<file path="src/rtl/x_delay_capture_pkg.sv">
// Shared types and default sizing for the delay-line capture block.
package x_delay_capture_pkg;

    typedef enum logic [1:0] {
        StIdle,
        StArmed,
        StDecode,
        StHold
    } state_e;

    localparam int unsigned DefaultNTaps   = 32;
    localparam int unsigned DefaultTimeout = 255;

endpackage

</file>
<file path="src/rtl/x_therm_decode.sv">
// Thermometer decoder: bubble-corrects the captured word and counts the
// run of ones starting at the earliest tap.
module x_therm_decode #(
    parameter int unsigned N_TAPS = 32
) (
    input  logic [N_TAPS-1:0]          i_word,
    output logic [$clog2(N_TAPS+1)-1:0] o_count,
    output logic                       o_overflow
);

    localparam int unsigned CountW = $clog2(N_TAPS + 1);

    logic [N_TAPS-1:0] corr;
    logic              run;

    // Majority vote over each interior bit and its two neighbours.
    always_comb begin
        corr = i_word;
        for (int i = 1; i < int'(N_TAPS) - 1; i++) begin
            corr[i] = (i_word[i-1] & i_word[i]) | (i_word[i-1] & i_word[i+1]) |
                      (i_word[i] & i_word[i+1]);
        end
    end

    // Leading-ones count from bit 0; the run stops at the first zero.
    always_comb begin
        o_count = '0;
        run     = 1'b1;
        for (int i = 0; i < int'(N_TAPS); i++) begin
            if (run && corr[i]) begin
                o_count = o_count + CountW'(1);
            end else begin
                run = 1'b0;
            end
        end
        o_overflow = (o_count == CountW'(N_TAPS));
    end

endmodule

</file>
<file path="src/rtl/x_delay_capture.sv">
// Delay-line capture: synchronises the tap vector, waits for a rising edge
// on tap 0 after arming, captures and decodes the word, then holds the
// result until acknowledged.
module x_delay_capture
    import x_delay_capture_pkg::*;
#(
    parameter int unsigned N_TAPS  = DefaultNTaps,
    parameter int unsigned TIMEOUT = DefaultTimeout
) (
    input  logic                        i_clk,
    input  logic                        i_rst,
    input  logic                        i_arm,
    input  logic [N_TAPS-1:0]           i_taps,
    input  logic                        i_ack,
    output logic                        o_busy,
    output logic                        o_valid,
    output logic [$clog2(N_TAPS+1)-1:0] o_count,
    output logic [N_TAPS-1:0]           o_word,
    output logic                        o_overflow,
    output logic                        o_timeout
);

    localparam int unsigned CountW = $clog2(N_TAPS + 1);
    localparam int unsigned CntW   = $clog2(TIMEOUT + 1);

    state_e              state_q, state_d;
    logic [N_TAPS-1:0]   s1_q, s2_q;
    logic [N_TAPS-1:0]   cap_q, cap_d;
    logic [CntW-1:0]     cnt_q, cnt_d;
    logic                prev_q, prev_d;
    logic                valid_q, valid_d;
    logic [CountW-1:0]   count_q, count_d;
    logic [N_TAPS-1:0]   word_q, word_d;
    logic                ovf_q, ovf_d;
    logic                tmo_q, tmo_d;

    logic [CountW-1:0]   dec_count;
    logic                dec_ovf;
    logic                edge_seen;

    x_therm_decode #(
        .N_TAPS(N_TAPS)
    ) u_decode (
        .i_word    (cap_q),
        .o_count   (dec_count),
        .o_overflow(dec_ovf)
    );

    assign edge_seen = s2_q[0] & ~prev_q;

    // Next-state and result-register logic.
    always_comb begin
        state_d = state_q;
        cap_d   = cap_q;
        cnt_d   = cnt_q;
        prev_d  = prev_q;
        valid_d = valid_q;
        count_d = count_q;
        word_d  = word_q;
        ovf_d   = ovf_q;
        tmo_d   = tmo_q;
        unique case (state_q)
            StIdle: begin
                if (i_arm) begin
                    state_d = StArmed;
                    cnt_d   = '0;
                    prev_d  = s2_q[0];
                end
            end
            StArmed: begin
                prev_d = s2_q[0];
                cnt_d  = cnt_q + CntW'(1);
                // An edge wins over a timeout landing in the same cycle.
                if (edge_seen) begin
                    state_d = StDecode;
                    cap_d   = s2_q;
                end else if (cnt_q == CntW'(TIMEOUT - 1)) begin
                    state_d = StHold;
                    valid_d = 1'b1;
                    tmo_d   = 1'b1;
                    ovf_d   = 1'b0;
                    count_d = '0;
                    word_d  = '0;
                end
            end
            StDecode: begin
                state_d = StHold;
                valid_d = 1'b1;
                tmo_d   = 1'b0;
                ovf_d   = dec_ovf;
                count_d = dec_count;
                word_d  = cap_q;
            end
            StHold: begin
                if (i_ack) begin
                    valid_d = 1'b0;
                    ovf_d   = 1'b0;
                    tmo_d   = 1'b0;
                    if (i_arm) begin
                        state_d = StArmed;
                        cnt_d   = '0;
                        prev_d  = s2_q[0];
                    end else begin
                        state_d = StIdle;
                    end
                end
            end
            default: state_d = StIdle;
        endcase
    end

    // State, synchroniser and result registers with synchronous reset.
    always_ff @(posedge i_clk) begin
        if (i_rst) begin
            state_q <= StIdle;
            s1_q    <= '0;
            s2_q    <= '0;
            cap_q   <= '0;
            cnt_q   <= '0;
            prev_q  <= 1'b0;
            valid_q <= 1'b0;
            count_q <= '0;
            word_q  <= '0;
            ovf_q   <= 1'b0;
            tmo_q   <= 1'b0;
        end else begin
            state_q <= state_d;
            s1_q    <= i_taps;
            s2_q    <= s1_q;
            cap_q   <= cap_d;
            cnt_q   <= cnt_d;
            prev_q  <= prev_d;
            valid_q <= valid_d;
            count_q <= count_d;
            word_q  <= word_d;
            ovf_q   <= ovf_d;
            tmo_q   <= tmo_d;
        end
    end

    assign o_busy     = (state_q != StIdle);
    assign o_valid    = valid_q;
    assign o_count    = count_q;
    assign o_word     = word_q;
    assign o_overflow = ovf_q;
    assign o_timeout  = tmo_q;

endmodule

</file>
<file path="config.mk">
export PLATFORM = asap7
export DESIGN_NAME = x_delay_capture
export DESIGN_NICKNAME = d
export VERILOG_FILES = /design/src/rtl/x_delay_capture_pkg.sv /design/src/rtl/x_therm_decode.sv /design/src/rtl/x_delay_capture.sv
export SDC_FILE = /design/constraint.sdc
export NUM_CORES = 1
export LEC_CHECK = 0
export ABC_AREA = 1
export BUFFER_PORTS_ARGS = -buffer_cell BUFx2_ASAP7_75t_R
export CAP_MARGIN = 20
export CELL_PAD_IN_SITES_DETAIL_PLACEMENT = 0
export CELL_PAD_IN_SITES_GLOBAL_PLACEMENT = 2
export CORE_AREA = 3 3 18.8 19
export CORNER = BC
export CTS_BUF_LIST = BUFx2_ASAP7_75t_R
export CTS_CLUSTER_SIZE = 14
export DETAILED_ROUTE_END_ITERATION = 8
export DIE_AREA = 0 0 21.8 22
export PLACE_DENSITY_LB_ADDON = 0.1
export SLEW_MARGIN = 20
export SYNTH_ARGS = -nofsm -noshare
export SYNTH_HDL_FRONTEND = slang
export SYNTH_SLANG_ARGS = --single-unit
</file>
<file path="constraint.sdc">
# times in ps, capacitances in fF
create_clock -name i_clk -period 345 [get_ports i_clk]
set_clock_uncertainty 5 [all_clocks]
set_input_delay 17.25 -clock i_clk [delete_from_list [all_inputs] [get_ports i_clk]]
set_output_delay 17.25 -clock i_clk [all_outputs]
set_load 10 [all_outputs]
</file>
# Word level (Yosys, flattened, before mapping)
# Cells that the tools add are included.
dict set report classes {
  n_addsub 32
  bitwise 123
  eq_ne 10
  mux 89
  reduce_logical 41
}
# operator count
set op_table {}
lappend op_table {{$mux 6} 33}
lappend op_table {{$add 6x1->6 const B} 31}
lappend op_table {{$mux 32} 2}
lappend op_table {{$pmux 32 s2} 1}
lappend op_table {{$and 1x1->1} 62}
lappend op_table {{$or 1x1->1} 60}
lappend op_table {{$mux 1} 40}
lappend op_table {{$logic_and 1x1->1} 31}
lappend op_table {{$pmux 8 s3} 1}
lappend op_table {{$mux 8} 2}
lappend op_table {{$pmux 1 s3} 4}
lappend op_table {{$pmux 6 s2} 1}
lappend op_table {{$add 8x1->8 const B} 1}
lappend op_table {{$eq 8x8->1 const B} 1}
lappend op_table {{$mux 2} 4}
lappend op_table {{$ne 2x2->1 const B} 4}
lappend op_table {{$pmux 2 s4} 1}
lappend op_table {{$eq 6x6->1 const B} 1}
lappend op_table {{$reduce_and 3->1} 2}
lappend op_table {{$reduce_bool 3->1} 2}
lappend op_table {{$eq 2x2->1 const B} 2}
lappend op_table {{$reduce_and 2->1} 2}
lappend op_table {{$reduce_and 4->1} 1}
lappend op_table {{$reduce_bool 2->1} 2}
lappend op_table {{other kinds (4)} 4}
dict set report word_totals {
  inputBits 36
  reg_bits 148
}

# Longest topological paths before layout
dict set report depth {
  ltp_word 67
  mapped_depth 22
  mapped_depth_nobuf 21
}

# Modules after synthesis
# Synthesis repeated with hierarchy kept, for this count alone.
dict set report hier_totals {
  hier_cells 752
  hier_area_um2 100.106
}
# module seq_area_each_um2 instances cells_per_inst area_each_um2
set by_module_without_submodules {}
lappend by_module_without_submodules {x_delay_capture 43.157 1 587 82.042}
lappend by_module_without_submodules {x_therm_decode 0.000 1 165 18.065}

# Worst setup path before layout
# Ideal clock, no wire load.
dict set report synth_path {
  path_type {register to register}
  start {register cap_q[2]}
  end {register count_q[0] (netlist: o_count[0])}
  setup_time_ps 13.9
  synth_period_minus_slack_ps 346.7
  arrival_ps 327.8
  path_stages_with_launch 20
  t_required_ps 326.1
  slack_ps -1.7
  path_buffers 1
  path_cell_list {DFFHQNx1 -> BUFx6f -> AOI21x1 -> NAND2x2 -> NOR2x2 -> NAND3x2 -> NOR3x2 -> NAND3x2 -> NOR3x2 -> NAND3x2 -> NOR3x2 -> NAND3x2 -> NOR3x2 -> NAND3x2 -> NOR3x2 -> NAND3x2 -> NOR2x1 -> AOI21x1 -> NAND2x1 -> AOI21x1}
}
dict set report synth_between {
  elab_chain_len 66
  word_cells_on_any_way 133
}
# item line
set synth_lines {}
lappend synth_lines {{start, declared} x_delay_capture.sv:28} ;# logic [N_TAPS-1:0] cap_q, cap_d;
lappend synth_lines {{start signal, assigned} x_delay_capture.sv:130} ;# cap_q <= cap_d;
lappend synth_lines {{$and 1x1->1} x_therm_decode.sv:20} ;# corr[i] = (i_word[i-1] & i_word[i]) | (i_word[i-1] & i_word[i+1]) |
lappend synth_lines {{$or 1x1->1 (2 in series)} x_therm_decode.sv:20}
lappend synth_lines {{$logic_and 1x1->1} x_therm_decode.sv:30} ;# if (run && corr[i]) begin
lappend synth_lines {{$mux 6 or $mux 1 (tied branches)} x_therm_decode.sv:30}
lappend synth_lines {{$add 6x1->6 or $logic_and 1x1->1 (tied branches)} {x_therm_decode.sv:31, x_therm_decode.sv:30}}
lappend synth_lines {{$mux 6 or $mux 1 (tied branches)} x_therm_decode.sv:30}
lappend synth_lines {{$add 6x1->6 or $logic_and 1x1->1 (tied branches)} {x_therm_decode.sv:31, x_therm_decode.sv:30}}
lappend synth_lines {{$mux 6 or $mux 1 (tied branches)} x_therm_decode.sv:30}
lappend synth_lines {{[49 not listed]} -}
lappend synth_lines {{$mux 6 or $mux 1 (tied branches)} x_therm_decode.sv:30}
lappend synth_lines {{$add 6x1->6 or $logic_and 1x1->1 (tied branches)} {x_therm_decode.sv:31, x_therm_decode.sv:30}}
lappend synth_lines {{$mux 6 or $mux 1 (tied branches)} x_therm_decode.sv:30}
lappend synth_lines {{$add 6x1->6 or $logic_and 1x1->1 (tied branches)} {x_therm_decode.sv:31, x_therm_decode.sv:30}}
lappend synth_lines {{$mux 6 or $mux 1 (tied branches)} x_therm_decode.sv:30}
lappend synth_lines {{$add 6x1->6 or $logic_and 1x1->1 (tied branches)} {x_therm_decode.sv:31, x_therm_decode.sv:30}}
lappend synth_lines {{$mux 6 (*)} x_therm_decode.sv:30}
lappend synth_lines {{$pmux 6 s2 (*)} x_delay_capture.sv:62} ;# unique case (state_q)
lappend synth_lines {{end signal, assigned} x_delay_capture.sv:134} ;# count_q <= count_d;
lappend synth_lines {{end, declared} x_delay_capture.sv:32} ;# logic [CountW-1:0] count_q, count_d;
# Mark *: on every way between the ends. The rest lies on a longest branch, timed or not.
# A chain may end at the register's enable or synchronous reset.

# Final worst setup path
dict set report layout_path {
  start {register cap_q[6]}
  end {register count_q[3] (netlist: o_count[3])}
}
dict set report layout_between {
  elab_chain_len 58
  word_cells_on_any_way 117
}
# item line
set layout_lines {}
lappend layout_lines {{$and 1x1->1} x_therm_decode.sv:20}
lappend layout_lines {{$or 1x1->1 (2 in series)} x_therm_decode.sv:20}
lappend layout_lines {{$logic_and 1x1->1} x_therm_decode.sv:30}
lappend layout_lines {{$mux 6 or $mux 1 (tied branches)} x_therm_decode.sv:30}
lappend layout_lines {{$add 6x1->6 or $logic_and 1x1->1 (tied branches)} {x_therm_decode.sv:31, x_therm_decode.sv:30}}
lappend layout_lines {{$mux 6 or $mux 1 (tied branches)} x_therm_decode.sv:30}
lappend layout_lines {{$add 6x1->6 or $logic_and 1x1->1 (tied branches)} {x_therm_decode.sv:31, x_therm_decode.sv:30}}
lappend layout_lines {{$mux 6 or $mux 1 (tied branches)} x_therm_decode.sv:30}
lappend layout_lines {{[41 not listed]} -}
lappend layout_lines {{$mux 6 or $mux 1 (tied branches)} x_therm_decode.sv:30}
lappend layout_lines {{$add 6x1->6 or $logic_and 1x1->1 (tied branches)} {x_therm_decode.sv:31, x_therm_decode.sv:30}}
lappend layout_lines {{$mux 6 or $mux 1 (tied branches)} x_therm_decode.sv:30}
lappend layout_lines {{$add 6x1->6 or $logic_and 1x1->1 (tied branches)} {x_therm_decode.sv:31, x_therm_decode.sv:30}}
lappend layout_lines {{$mux 6 or $mux 1 (tied branches)} x_therm_decode.sv:30}
lappend layout_lines {{$add 6x1->6 or $logic_and 1x1->1 (tied branches)} {x_therm_decode.sv:31, x_therm_decode.sv:30}}
lappend layout_lines {{$mux 6 (*)} x_therm_decode.sv:30}
lappend layout_lines {{$pmux 6 s2 (*)} x_delay_capture.sv:62}
# Marked as above.

==> flow_metrics.tcl <==
set metrics [dict create \
    cts_sinks 148 \
    wl_per_cell_um 1.80 \
    gp_congestion 0.518 \
    synthSimpleGateAreaFrac 0.215 \
    antenna_cells 0 \
    max_cap_viol_count 0 \
    synthXorXnorAreaFrac 0.00182 \
    fp.coreArea_um2 247 \
    wl_mm 1.81 \
    hold-worst-slack_ps 5.96 \
    grt_pass1_wl_mm 2.86 \
    fin_area_um2 109 \
    intPower_uw 847 \
    synth_compound_area_frac 0.183 \
    p_sw_uw 359 \
    cts-buffers-inserted 17 \
    root_buffer "BUFx2" \
    syn_area_per_cell_um2 0.135 \
    sw_frac_of_total 0.298 \
    post-route-min-period_ps 340 \
    p_comb_frac 0.145 \
    cp_max_fo 5 \
    async_flop_share 0 \
    synth.most_common_cell "DFFHQNx1" \
    p_leak_uw 0.0668 \
    p_total_uw 1210 \
    synth_adder_area_share 0.0253 \
    via_per_inst 5.69 \
    die_y_um 22 \
    fmax_ghz 2.94 \
    maxSlewViolCount 0 \
    fillers 1300 \
    portBuffers 77 \
    nNetsFinal 914 \
    synth_top_cell_area_share 0.489 \
    grt_pass1_vias 5656 \
    num_rows 58 \
    cp.required_ps 387 \
    placed_cell_area_um2 95.9 \
    routed.top_layer "M5" \
    drc 0 \
    synth_fp_nets 690 \
    synth_top_flop_cell "DFFHQNx1" \
    drtIter0Drc 87 \
    status "completed" \
    p_seq_frac 0.566 \
    yosysTopAreaCell "DFFHQNx1" \
    path_clk_slew_ps 31 \
    m3_length_um 845 \
    crit_type "register to register" \
    grt_start_max_net_pins 76 \
    vdd_ir_drop_max_mv 3.12 \
    syn_inst 654 \
    ys_types 25 \
    min_period_over_period 0.987 \
    wl_m4_um 158 \
    dp_hpwl_mm 1.26 \
    drive_above_1_share 0.440 \
    grt_overflow 0 \
    ys_seq_area_frac 0.489 \
    synthTopCellsByCount "DFFHQNx1, INVx1, AND2x2, AO21x1, NOR2x1" \
    power_density_mw_per_mm2 11000 \
    crit_path_end_kind "register" \
    relSlewSlack 0.357 \
    place_ws_ps 0.411 \
    area_growth_pct 23.9 \
    ys_seq_elements 148 \
    first_pass_iters 4 \
    netlist_area_um2 88.2 \
    grtUsageTotal 0.0463 \
    worst_pin_slew_ps 206 \
    finalCoreUtilization 0.443 \
    cp_data_arrival_time_ps 383 \
    synth_comb_area_leader "simple AND/OR/NAND/NOR gates" \
    insertion_delay_ps 62 \
    via_count 5720 \
    setup_slack_ps 4.56 \
    rsz0062_at_grt "yes" \
    cts_max_level 4 \
    min_path_type "input port to register" \
    ys_warn_count 1 \
    cts_buffer_depth 2 \
    synth.area.top_cells "DFFHQNx1, AND2x2, AOI21x1" \
    initial_utilization 0.357 \
    die_w_um 21.8 \
    die-area_um2 480 \
    drt-m2-wl_um 741 \
    finalSetupViolCount 0 \
    start_kind "register" \
    pwr-share-clk 0.289 \
    io_pins 78 \
    hold_viol 0 \
    cts_tree "done" \
    antenna_left 0 \
]
## critical path: stages (launching register included)
cell,delay [ps]
DFFHQNx1,45
INVx1,16
MAJx2,26
NAND2x1,17
NOR3x2,18
NAND3x2,16
NOR3x2,16
NAND3x2,17
NOR3x2,15
NAND3x2,16
NOR3x2,15
NAND3x2,16
NOR3x2,18
NAND3x2,14
NOR2x1,10
AOI21x1,22
NAND2x1,12
AOI21x1,9
## layout by cell type (no fill, tap or decap)
master | synthesis | routed
NOR2x2 | 2 | 2
OA211x2 | 2 | 2
NOR3x2 | 5 | 5
INVx6 | 0 | 3
OR3x1 | 3 | 3
OAI21x1 | 10 | 10
AO21x1 | 55 | 55
INVx1 | 113 | 112
DFFHQNx2 | 0 | 1
AND2x2 | 75 | 75
INVx5 | 0 | 1
NAND2x2 | 2 | 2
BUFx3 | 0 | 21
AOI21x1 | 45 | 45
OR5x1 | 1 | 1
AND3x1 | 8 | 8
OR4x1 | 2 | 2
NAND3x2 | 6 | 6
MAJx2 | 17 | 17
XOR2x2 | 1 | 1
AOI211x1 | 1 | 1
NAND2x1 | 34 | 34
BUFx2 | 33 | 237
DFFHQNx1 | 148 | 147
AO32x1 | 32 | 32
INVx2 | 0 | 2
NOR2x1 | 48 | 48
OA21x2 | 8 | 8
OR2x2 | 2 | 2
INVx3 | 0 | 3
INVx4 | 0 | 3
BUFx6f | 1 | 1
## flip-flops by register name (all words and copies together) (netlist names)
register / cells
cap_q: 32
s1_q: 32
cnt_q: 8
o_overflow: 1
state_q: 2
s2_q: 32
prev_q: 1
o_valid: 1
o_count: 6
o_word: 32
o_timeout: 1
## cell families (layout without fill, tap and decap cells)
kind of cell	Yosys count	after routing
AO/OA/AOI/OAI	153	153
XOR/XNOR	1	1
adder cells (fa/ha/maj)	17	17
buffers and inverters	147	383
flip-flops	148	148
AND/OR/NAND/NOR	188	188
## power groups by stage
stage | clock [uW] | sequential, uW | combinational, uW
3_3_place_gp | 0 | 708 | 140
4_1_cts | 358 | 684 | 174
6_report | 349 | 683 | 175
5_1_grt | 377 | 685 | 185
3_5_place_dp | 0 | 708 | 141
2_1_floorplan | 0 | 707 | 119
## final timing paths
| path | slack, ps | cells past startpoint | endpoint | from |
|---|---|---|---|---|
| worst min register to register | 25 | 1 | s2_q[13] | s1_q[13] |
| worst max-delay path | 5 | 17 | o_count[3] | cap_q[6] |
| worst min-delay path | 6 | 6 | s1_q[8] | i_taps[8] |
| worst max register to register | 5 | 17 | o_count[3] | cap_q[6] |
## per-layer routing
layer | GRT usage | vias to the layer above
M4 | 0.0253 | 61
M1 | - | 2528
M3 | 0.0901 | 160
M2 | 0.0962 | 2971
M7 | 0 | -
M5 | 0.0146 | 0
M6 | 0 | 0
## through the flow
stage	setup TNS [ps]	instances
floorplan	-8.33	654
global placement	0	826
detailed placement	0	826
CTS	0	994
global route	-71.2	1006
finish	0	1006
## layout make-up
type	instances	area [um2]	area share
repair buffers	239	17.8	0.163
well taps	116	3.38	0.0309
inverters	113	4.96	0.0453
clock buffers	20	1.46	0.0133
multi-input cells	359	37.6	0.344
clock inverters	11	0.991	0.00907
flip-flops and latches	148	43.2	0.395
## what timing repair did
action	in CTS	in global routing
setup buffers	2	7
resized for setup	1	0
setup endpoints to repair	5	5
endpoints found under the hold margin	45	5
pin swaps	0	1
hold buffers	135	5
Note: power is estimated with default switching activity, not from simulation.
